### src/rtl/reg_file_cmd_ctrl.sv
// reg_file_cmd_ctrl: parses AA/BB command frames from the RX byte stream into register-file writes and reads,
//   returning read data to the TX FIFO. Write: data byte -> o_rf_wr_en 1 clk. Read: address byte -> o_tx_wr_en 3 clk.
//   Backpressure: read data is held in TX_PUSH while i_tx_full; RX bytes during a read are dropped (o_err_ovr).
// Optional feature: define CMD_TIMEOUT_EN to abort partial frames after TIMEOUT_CYC idle clocks (o_err_to);
//   when undefined, partial frames wait forever and o_err_to is tied low.
// Ports: i_Ref_clk/i_rst (async active-low) clock and reset; i_rx_data/i_rx_valid RX byte strobe;
//   i_rf_rd_data/i_rf_rd_valid register-file read return; i_tx_full TX FIFO full;
//   o_rf_addr/o_rf_wr_en/o_rf_rd_en/o_rf_wr_data register-file access; o_tx_data/o_tx_wr_en TX FIFO push;
//   o_busy frame in progress; o_err_cmd/o_err_ovr/o_err_to single-cycle error pulses.
module reg_file_cmd_ctrl #(
  parameter int unsigned           WIDTH_REG   = 8,
  parameter int unsigned           ADDR        = 4,
  parameter logic [WIDTH_REG-1:0]  CMD_WR      = 8'hAA,
  parameter logic [WIDTH_REG-1:0]  CMD_RD      = 8'hBB,
  parameter int unsigned           TIMEOUT_CYC = 1024
) (
  input  logic                 i_Ref_clk,
  input  logic                 i_rst,
  input  logic [WIDTH_REG-1:0] i_rx_data,
  input  logic                 i_rx_valid,
  input  logic [WIDTH_REG-1:0] i_rf_rd_data,
  input  logic                 i_rf_rd_valid,
  input  logic                 i_tx_full,
  output logic [ADDR-1:0]      o_rf_addr,
  output logic                 o_rf_wr_en,
  output logic                 o_rf_rd_en,
  output logic [WIDTH_REG-1:0] o_rf_wr_data,
  output logic [WIDTH_REG-1:0] o_tx_data,
  output logic                 o_tx_wr_en,
  output logic                 o_busy,
  output logic                 o_err_cmd,
  output logic                 o_err_ovr,
  output logic                 o_err_to
);

  // Elaboration-time parameter sanity: the address range check slices above ADDR,
  // and the timeout counter needs at least two states.
  if (ADDR >= WIDTH_REG || TIMEOUT_CYC < 2) begin : g_param_check
    $error("reg_file_cmd_ctrl: need ADDR < WIDTH_REG and TIMEOUT_CYC >= 2");
  end

  typedef enum logic [2:0] {
    S_IDLE,
    S_WR_ADDR,
    S_WR_DATA,
    S_RD_ADDR,
    S_RD_WAIT,
    S_TX_PUSH
  } state_t;

  state_t state;

  // Address byte is legal only when every bit above the register-file address is zero.
  logic addr_ok;
  assign addr_ok = (i_rx_data[WIDTH_REG-1:ADDR] == '0);

`ifdef CMD_TIMEOUT_EN
  localparam int unsigned TO_W = (TIMEOUT_CYC > 2) ? $clog2(TIMEOUT_CYC) : 1;
  localparam logic [TO_W-1:0] TO_MAX = TO_W'(TIMEOUT_CYC - 1);

  logic [TO_W-1:0] to_cnt;
  logic            in_frame;
  assign in_frame = (state == S_WR_ADDR) || (state == S_WR_DATA) || (state == S_RD_ADDR);
`else
  assign o_err_to = 1'b0;
`endif

  always_ff @(posedge i_Ref_clk or negedge i_rst) begin
    if (!i_rst) begin
      state        <= S_IDLE;
      o_busy       <= 1'b0;
      o_rf_addr    <= '0;
      o_rf_wr_en   <= 1'b0;
      o_rf_rd_en   <= 1'b0;
      o_rf_wr_data <= '0;
      o_tx_data    <= '0;
      o_tx_wr_en   <= 1'b0;
      o_err_cmd    <= 1'b0;
      o_err_ovr    <= 1'b0;
`ifdef CMD_TIMEOUT_EN
      o_err_to     <= 1'b0;
      to_cnt       <= '0;
`endif
    end else begin
      // Strobes and error pulses default low so each lasts exactly one clock.
      o_rf_wr_en <= 1'b0;
      o_rf_rd_en <= 1'b0;
      o_tx_wr_en <= 1'b0;
      o_err_cmd  <= 1'b0;
      o_err_ovr  <= 1'b0;
`ifdef CMD_TIMEOUT_EN
      o_err_to   <= 1'b0;
`endif

      unique case (state)
        S_IDLE: begin
          if (i_rx_valid) begin
            if (i_rx_data == CMD_WR) begin
              state  <= S_WR_ADDR;
              o_busy <= 1'b1;
            end else if (i_rx_data == CMD_RD) begin
              state  <= S_RD_ADDR;
              o_busy <= 1'b1;
            end else begin
              o_err_cmd <= 1'b1;
            end
          end
        end

        S_WR_ADDR: begin
          if (i_rx_valid) begin
            if (addr_ok) begin
              o_rf_addr <= i_rx_data[ADDR-1:0];
              state     <= S_WR_DATA;
            end else begin
              o_err_cmd <= 1'b1;
              state     <= S_IDLE;
              o_busy    <= 1'b0;
            end
          end
        end

        S_WR_DATA: begin
          // Address was latched a frame byte earlier, so it is already stable under the strobe.
          if (i_rx_valid) begin
            o_rf_wr_data <= i_rx_data;
            o_rf_wr_en   <= 1'b1;
            state        <= S_IDLE;
            o_busy       <= 1'b0;
          end
        end

        S_RD_ADDR: begin
          if (i_rx_valid) begin
            if (addr_ok) begin
              o_rf_addr  <= i_rx_data[ADDR-1:0];
              o_rf_rd_en <= 1'b1;
              state      <= S_RD_WAIT;
            end else begin
              o_err_cmd <= 1'b1;
              state     <= S_IDLE;
              o_busy    <= 1'b0;
            end
          end
        end

        S_RD_WAIT: begin
          if (i_rx_valid) o_err_ovr <= 1'b1;
          // Push is issued together with the capture when TX has room, which gives the 3-clock read latency.
          if (i_rf_rd_valid) begin
            o_tx_data  <= i_rf_rd_data;
            o_tx_wr_en <= !i_tx_full;
            state      <= S_TX_PUSH;
          end
        end

        S_TX_PUSH: begin
          if (i_rx_valid) o_err_ovr <= 1'b1;
          // A high o_tx_wr_en means the push is on the bus this cycle: the frame is done.
          if (o_tx_wr_en) begin
            state  <= S_IDLE;
            o_busy <= 1'b0;
          end else if (!i_tx_full) begin
            o_tx_wr_en <= 1'b1;
          end
        end

        default: begin
          state  <= S_IDLE;
          o_busy <= 1'b0;
        end
      endcase

`ifdef CMD_TIMEOUT_EN
      // Placed after the case so an expiry overrides it; the case never changes state
      // in a frame-collecting state without an RX byte, so the two never compete.
      if (in_frame && !i_rx_valid) begin
        if (to_cnt == TO_MAX) begin
          o_err_to  <= 1'b1;
          state     <= S_IDLE;
          o_busy    <= 1'b0;
          o_rf_addr <= '0;
          to_cnt    <= '0;
        end else begin
          to_cnt <= to_cnt + TO_W'(1);
        end
      end else begin
        to_cnt <= '0;
      end
`endif
    end
  end

endmodule

### config.mk
export PLATFORM = ihp-sg13g2
export DESIGN_NAME = reg_file_cmd_ctrl
export DESIGN_NICKNAME = d
export VERILOG_FILES = /design/src/rtl/reg_file_cmd_ctrl.sv
export SDC_FILE = /design/constraint.sdc
export NUM_CORES = 1
export LEC_CHECK = 0
export BUFFER_PORTS_ARGS = -buffer_cell sg13g2_buf_2
export CELL_PAD_IN_SITES_DETAIL_PLACEMENT = 1
export CELL_PAD_IN_SITES_GLOBAL_PLACEMENT = 1
export CORE_ASPECT_RATIO = 0.75
export CORE_UTILIZATION = 28
export DETAILED_ROUTE_END_ITERATION = 16
export PLACE_DENSITY_LB_ADDON = 0.1
export SLEW_MARGIN = 0
export SYNTH_ARGS = -nofsm -noshare
export SYNTH_HDL_FRONTEND = slang
export SYNTH_SLANG_ARGS = --single-unit
### constraint.sdc
create_clock -name i_Ref_clk -period 2.8 [get_ports i_Ref_clk]
set_input_delay 0.28 -clock i_Ref_clk [delete_from_list [all_inputs] [get_ports i_Ref_clk]]
set_output_delay 0.28 -clock i_Ref_clk [all_outputs]
set_load 0.01 [all_outputs]
* After elaboration in Yosys (flattened, before gate mapping)
Index checks and enable logic that the tools add are counted.
** Cells by class
- Multiplexer cells :: 35
- Bitwise gates (word level) :: 1
- Reduce and logical (&&, ||, !) cells :: 10
- Equal/unequal tests :: 16
** Operators with widths (number)
- $mux W3 :: 9
- $mux W1 :: 21
- $pmux W3 S6 :: 1
- $eq A8 B8 Y1 const B :: 2
- $ne A2 B2 Y1 const B :: 7
- $reduce_and A7 Y1 :: 2
- $eq A3 B2 Y1 const B :: 2
- $eq A3 B3 Y1 const B :: 2
- $pmux W1 S5 :: 1
- $logic_not A4 Y1 :: 1
- $pmux W1 S2 :: 2
- $reduce_and A2 Y1 :: 2
- $reduce_or A2 Y1 :: 2
- $eq A3 B1 Y1 const B :: 1
- $logic_not A3 Y1 :: 1
- $ne A3 B3 Y1 const B :: 1
- $reduce_and A3 Y1 :: 1
- $mux W2 :: 1
- $ne A2 B1 Y1 const B :: 1
- $logic_not A1 Y1 :: 1
- $not A1 Y1 :: 1
** Word-level totals
- Logic and storage cells :: 72
- Bits of input ports :: 21
- Output and inout port bits :: 27
- Register bits after elaboration :: 29

* Logic depth before layout (Yosys ltp)
Gate-level depths: netlist of run 1.
- Depth after elaboration :: 5
- Depth in mapped cells :: 5
- Depth with buffers taken out :: 4

* Worst setup path after synthesis of run 1
Ideal clock, no wire load.
- Kind :: in2reg
- Start :: input i_rx_data[7]
- End :: register o_rf_addr[0]
- Stages :: 3
- Buffers on the path :: 0
- Slack :: 1.802 ns
- Data required time :: 2.677 ns
- Data arrival time :: 0.875 ns
- Library setup time :: 0.123 ns
- Cells stage by stage :: or4_1 nor3_2 mux2_2
** On the way
- Longest elaborated chain between the ends :: 2
** RTL lines
- from (decl) :: line 19 : input logic [WIDTH_REG-1:0] i_rx_data,
- $logic_not A4 Y1 :: line 55 : assign addr_ok = (i_rx_data[WIDTH_REG-1:ADDR] == '0);
- $reduce_and A3 Y1 (no source line)
- to (signal assigned) :: line 113 : o_rf_addr <= i_rx_data[ADDR-1:0];
- to (signal assigned) :: line 136 : o_rf_addr <= i_rx_data[ADDR-1:0];
- to (decl) :: line 24 : output logic [ADDR-1:0] o_rf_addr,
Every way passes these cells.
A chain may end at the register's enable or synchronous reset.

* Worst setup path in the final report of run 1
- Start :: register state[1]
- End :: register o_tx_data[2]
** On the way
- Longest elaborated chain between the ends :: 2
** RTL lines
- from (decl) :: line 51 : state_t state;
- from (signal assigned) :: line 70 : state <= S_IDLE;
- from (signal assigned) :: line 99 : state <= S_WR_ADDR;
- from (signal assigned) :: line 102 : state <= S_RD_ADDR;
- $eq A3 B3 Y1 :: line 95 : unique case (state)
- $reduce_and A2 Y1 (no source line)
- to (signal assigned) :: line 151 : o_tx_data <= i_rf_rd_data;
- to (decl) :: line 28 : output logic [WIDTH_REG-1:0] o_tx_data,
Every way passes these cells.

==> impl_metrics.py, run 1 <==
metrics = {
    "finish": {
        "n_fill_cell": 543,
        "final_cell_mix": "46 x buf_2, 29 x dfrbpq_1, 16 x mux2_1",
        "antenna_cells": 0,
        "nets": 178,
        "drive_gt1_share_pct": 39.24,
        "synthToLayoutAreaGrowth_pct": 24.78,
        "final_common_cell": "buf_2",
    },
    "worst_setup_path": {
        "cp.arrival_ps": 1220,
        "crit_path_end": "o_tx_data[2]",
        "crit-reg2reg-launch": "state[1]",
        "start_kind": "register",
        "rrSetupSlack_ps": 1680,
        "crit_start": "state[1]",
        "cp-end-kind": "register",
        "worstPathRequired_ps": 2900,
        "r2r.worst_path.cells": 4,
        "path_max_fanout": 8,
        "reg2reg_to": "o_tx_data[2]",
        "crit_type": "reg -> reg",
    },
    "clocking": {
        "cts_made_buffers": 9,
        "cts_setup_buffers": 0,
        "clkLatencyLatePin_ps": 220,
        "clk_pin_slew_ps": 40,
        "htree_num_levels": 3,
        "clkSinkCount": 29,
        "root_buffer": "buf_4",
        "post_cts_resized": 0,
        "cts_buffer_depth": 2,
        "cts_tree": "done",
        "cts_hold_buf": 0,
    },
    "placement": {
        "hpwlAfterDp_um": 3712,
        "gp_congestion": 0.4852,
        "io_buffers": 46,
        "place_ws_ps": 1649,
    },
    "synthesis": {
        "syn-cell-area_mm2": 0.002270,
        "syn_nets": 119,
        "ys_seq_area_share_pct": 62.59,
        "synth_area_per_cell_um2": 23.16,
        "yosys_warnings": 1,
        "synth_cells": 98,
        "synthFlopType": "dfrbpq_1",
        "synth_cell_type_count": 28,
        "ys_ff_latch": 29,
    },
    "sta": {
        "timing_max_transition_violations_final": 0,
        "worst_slack_ps": 1677,
        "drv_fanout": 0,
        "tns_ps": 0,
        "slew_headroom_pct": 90.18,
        "max_freq_mhz": 890.4,
        "period_share_pct": 40.11,
        "worst_pin_slew_ps": 246.2,
        "skew_ps": 3.210,
        "hold_violations": 0,
        "rsz0062_at_grt": "false",
        "final.min_clock_period_ps": 1123,
        "setup_viol": 0,
    },
    "drt": {
        "drt-total-wl_um": 4627,
        "post-route-drc-count": 0,
        "wl_per_cell_um": 29.28,
        "vias_per_cell": 5.563,
        "vias": 879,
        "drtIter0Drc": 32,
        "first_pass_iters": 3,
        "detail-route-antenna-nets": 0,
    },
    "status": {
        "run_status": "complete, no violations",
    },
    "die": {
        "initial_core_util_pct": 28.96,
        "placementRows": 20,
        "ioPinCount": 48,
        "die_h_um": 113.0,
        "die_w_um": 139.0,
        "die-area_mm2": 0.01570,
        "tapCellCount": 0,
        "core_mm2": 0.007838,
    },
    "pwr": {
        "leakagePower_uw": 0.3159,
        "powerDensity_mw_per_mm2": 478.0,
        "ir_drop_uv": 2101,
    },
    "global_routing": {
        "grt_util_all_layers_pct": 4.467,
        "grt_overflow_total": 0,
        "grt_pass1_wl_um": 7221,
        "grt_pass1_vias": 1049,
        "grt_max_degree": 9,
        "antenna_found_initial": 0,
    },
    "min_path": {
        "hold_class": "in -> reg",
    },
    "flow_run": {
        "cap_violations": 0,
    },
}
## stage by stage
| step | util [%] | area [um^2] | hold WS (ps) | std cells | power [uW] |
|---|---|---|---|---|---|
| global placement | 34.26 | 2685 | 299.8 | 146 | 1148 |
| CTS | 36.13 | 2832 | 176.6 | 158 | 1380 |
| floorplan | - | 2270 | 316.7 | 98 | 998.5 |
| global route | 36.13 | 2832 | 170.2 | 158 | 1433 |
| detailed placement | 34.26 | 2685 | 298.4 | 146 | 1152 |
| finish | 36.13 | 2832 | 187.9 | 158 | 1354 |
## power by group
group          switching (uW)  total, uW  internal, uW
combinational             141        320           180
sequential               47.4        814           766
clock                    98.9        220           120
## layout make-up
type | instances | area, um^2 | area share [%]
tie cells | 1 | 7.258 | 0.2562
clock buffers | 9 | 130.6 | 4.612
inverters | 4 | 21.77 | 0.7687
clock inverters | 3 | 16.33 | 0.5766
multi-input cells | 60 | 774.7 | 27.35
repair buffers | 52 | 460.9 | 16.27
flip-flops and latches | 29 | 1421 | 50.16
## state kept, by name (all words and copies together), names as in the netlist
register and count:
o_rf_wr_en 1, o_rf_rd_en 1, o_tx_data 8, o_rf_addr 4, o_rf_wr_data 8, o_busy 1, o_err_ovr 1, o_err_cmd 1
state 3, o_tx_wr_en 1
## per-layer routing
layer | part of all wire, % | routed length, um | vias up | track usage, %
Metal1 | - | - | 488 | -
Metal2 | 50 | 2324 | 389 | 10.03
Metal3 | 50 | 2296 | 2 | 8.072
Metal4 | 0.13 | 6 | 0 | 0
Metal5 | 0 | 0 | - | 0
## cell usage after synthesis, types with 2 or more instances
library cell | instances | area share, %
nand4_1 | 3 | 1.4
a21oi_1 | 2 | 0.80
buf_4 | 2 | 1.3
and2_1 | 2 | 0.80
or2_1 | 2 | 0.80
nand2_1 | 4 | 1.3
mux2_2 | 5 | 4.4
mux2_1 | 16 | 13
inv_1 | 4 | 0.96
nor2b_1 | 4 | 1.6
dfrbpq_1 | 29 | 63
nor3_1 | 3 | 1.2
nand3_1 | 3 | 1.2
nor2_1 | 4 | 1.3
o21ai_1 | 2 | 0.80
## critical path, stage by stage (launching register included)
cell,delay [ps]
dfrbpq_1,190
buf_1,140
nor2_1,170
and3_1,310
mux2_1,210
## worst min-delay path by stage
stage	start	end	slack (ps)	cells after the start
2_1_floorplan	o_busy	o_busy	320	1
3_3_place_gp	o_busy	o_busy	300	1
3_5_place_dp	state[1]	o_rf_rd_en	300	1
4_1_cts	i_tx_full	o_tx_wr_en	180	2
5_1_grt	i_tx_full	o_tx_wr_en	170	2
6_report	i_tx_full	o_tx_wr_en	190	2
## cell families (layout without fill, tap and decap cells)
kind of cell,after synthesis,after routing,share of synthesized area (%)
other,1,1,0.3197
muxes,21,21,17.19
buffers and inverters,8,68,2.958
DFF,29,29,62.59
xor gates and xnor gates,1,1,0.6395
and+or+nand+nor,31,31,13.03
AOI/OAI and AO/OA,7,7,3.276
(Power assumes the default switching activity.)
==> inputs of run 2 (changes only) <==
--- a/config.mk
+++ b/config.mk
@@ -5,6 +5,7 @@
 export SDC_FILE = /design/constraint.sdc
 export NUM_CORES = 1
 export LEC_CHECK = 0
+export ABC_AREA = 1
 export BUFFER_PORTS_ARGS = -buffer_cell sg13g2_buf_2
 export CELL_PAD_IN_SITES_DETAIL_PLACEMENT = 1
 export CELL_PAD_IN_SITES_GLOBAL_PLACEMENT = 1
==> constraint.sdc (replaced) <==
create_clock -name i_Ref_clk -period 1.09 [get_ports i_Ref_clk]
set_input_delay 0.109 -clock i_Ref_clk [delete_from_list [all_inputs] [get_ports i_Ref_clk]]
set_output_delay 0.109 -clock i_Ref_clk [all_outputs]
set_load 0.01 [all_outputs]
==> impl_metrics.py, run 2 <==
metrics = {
    "status": {
        "run_status": "complete, no violations",
    },
    "worst_setup_path": {
        "cp_cell_sequence": "inv_4, nor3_2, nand2_1, buf_2, mux2_1",
        "start_kind": "register",
        "cp-end-kind": "register",
        "crit_family": "flip-flops",
        "reg2reg_to": "o_tx_data[4]",
        "crit_cells": 5,
        "crit-reg2reg-launch": "state[2]",
        "path_max_fanout": 8,
        "slowest_stage": "dfrbpq_1",
        "crit_path_end": "o_tx_data[4]",
        "worstPathRequired_ps": 1190,
        "cp.arrival_ps": 1070,
        "rrSetupSlack_ps": 120,
        "r2r.worst_path.cells": 5,
        "crit_start": "state[2]",
        "cpPeakStageDelay_ps": 250,
        "path_buf_inv": 2,
        "crit_type": "reg -> reg",
    },
    "placement": {
        "io_buffers": 46,
        "post-place-cells": 177,
        "place_ws_ps": 54.24,
        "gp_congestion": 0.4909,
        "hpwlAfterDp_um": 4036,
    },
    "sta": {
        "worst_pin_slew_ps": 238.1,
        "hold_violations": 0,
        "skew_ps": 5.950,
        "period_share_pct": 89.19,
        "slew_headroom_pct": 90.50,
        "rsz0062_at_grt": "false",
        "setup_viol": 0,
        "max_freq_mhz": 1029,
        "worst_slack_ps": 117.8,
        "tns_ps": 0,
        "timing_max_transition_violations_final": 0,
        "final.min_clock_period_ps": 972.2,
        "drv_fanout": 0,
    },
    "synthesis": {
        "ys_seq_area_share_pct": 59.54,
        "synth_cells": 127,
        "synth_area_per_cell_um2": 18.79,
        "synth_cell_type_count": 22,
        "syn_nets": 148,
        "yosys.area.top_type": "dfrbpq_1",
        "synth_most_common_cell": "dfrbpq_1",
        "ys_ff_latch": 29,
        "synthFlopType": "dfrbpq_1",
        "synth_area_leaders": "dfrbpq_1 60%, mux2_1 8.4%, nand2_1 6.4%, o21ai_1 3.8%, nand3_1 3.4%",
        "syn-cell-area_mm2": 0.002386,
        "synth_top_area_share_pct": 59.54,
        "yosys_warnings": 1,
        "yosys-top-cells-count": "29 x dfrbpq_1, 21 x nand2_1, 11 x inv_1, 11 x mux2_1, 10 x o21ai_1",
    },
    "finish": {
        "final_cell_mix": "48 x buf_2, 29 x dfrbpq_1, 21 x nand2_1",
        "reg.largest.list": "o_rf_wr_data x8, o_tx_data x8, o_rf_addr x4",
        "synthToLayoutAreaGrowth_pct": 25.40,
        "nets": 211,
        "antenna_cells": 0,
        "drive_gt1_share_pct": 39.79,
        "fin_cells": 191,
        "final_common_cell": "buf_2",
    },
    "global_routing": {
        "grt_util_all_layers_pct": 4.660,
        "grt_overflow_total": 0,
        "grt_pass1_vias": 1153,
        "grt_util_metal2_pct": 11.67,
        "antenna_found_initial": 0,
        "grt_use_metal3_pct": 7.519,
        "use_metal4_pct": 0,
        "grt.busiest_layer": "Metal2",
        "grt_max_degree": 9,
        "grt_pass1_wl_um": 7884,
    },
    "pwr": {
        "powerDensity_mw_per_mm2": 1124,
        "ir_drop_uv": 4401,
        "power.total_uw": 3363,
        "leakagePower_uw": 0.3130,
    },
    "die": {
        "ioPinCount": 48,
        "die_w_um": 141.6,
        "initial_core_util_pct": 29.75,
        "core_mm2": 0.008020,
        "die_h_um": 114.9,
        "tapCellCount": 0,
        "die-area_mm2": 0.01628,
        "placementRows": 20,
    },
    "drt": {
        "drt-total-wl_um": 5120,
        "post-route-drc-count": 0,
        "wl_per_cell_um": 26.81,
        "first_pass_iters": 2,
        "vias_per_cell": 5.330,
        "detail-route-antenna-nets": 0,
        "drtIter0Drc": 40,
        "vias": 1018,
    },
    "clocking": {
        "htree_num_levels": 3,
        "cts_tree": "done",
        "cts_made_buffers": 9,
        "clk_pin_slew_ps": 40,
        "cts_buffer_depth": 2,
        "clkLatencyLatePin_ps": 220,
        "root_buffer": "buf_4",
        "post_cts_resized": 0,
        "clkSinkCount": 29,
    },
    "min_path": {
        "hold_class": "in -> reg",
    },
    "flow_run": {
        "cap_violations": 0,
    },
}
run 2: metrics by stage:
step / utilization, % / instance area [um^2] / hold slack (ps)
global placement: 35.16 / 2820 / 221.6
detailed placement: 35.16 / 2820 / 224.2
finish: 37.31 / 2992 / 80.96
CTS: 37.19 / 2983 / 64.38
global route: 37.31 / 2992 / 54.16
floorplan: - / 2386 / 161.7
run 2: worst min-delay path, cell delays in order:
cell     delay (ps)
buf_2            70
inv_4            30
o21ai_1          50
run 2: per-layer routing:
layer / up-vias / wire length, um
Metal1: 562 / -
Metal2: 454 / 2716
Metal3: 2 / 2383
Metal4: 0 / 20
Metal5: - / 0
run 2: power by group:
part | internal [uW] | switching, uW
Combinational | 361 | 386
Clock | 310 | 271
Sequential | 1910 | 127
run 2: worst min-delay path by stage:
stage,startpoint,endpoint,slack [ps],depth (start not counted)
2_1_floorplan,i_tx_full,o_tx_wr_en,160,1
3_3_place_gp,i_tx_full,o_tx_wr_en,220,2
3_5_place_dp,i_tx_full,o_tx_wr_en,220,2
4_1_cts,i_rx_data[2],o_rf_wr_data[2],60,3
5_1_grt,i_rx_data[2],o_rf_wr_data[2],50,3
6_report,i_rx_data[2],o_rf_wr_data[2],80,3
run 2: what timing repair did:
| item | in CTS | in global routing |
|---|---|---|
| hold endpoints to repair | 1 | 0 |
| hold buffers | 1 | 0 |
| setup buffers | 0 | 1 |
| setup endpoints to repair | 0 | 4 |
run 2: area by class of cell:
type	instances	area, um^2
flip-flops and latches	29	1421
multi-input cells	80	832.8
tie cells	1	7.258
inverters	14	88.91
clock inverters	3	16.33
clock buffers	9	130.6
fillers	578	5028
repair buffers	55	495.3
run 2: cell families after synthesis:
family | synth area share (%)
AOI/OAI and AO/OA | 4.943
buffers and inverters | 5.247
DFF | 59.54
muxes | 8.365
other | 0.3042
and+or+nand+nor | 21.60
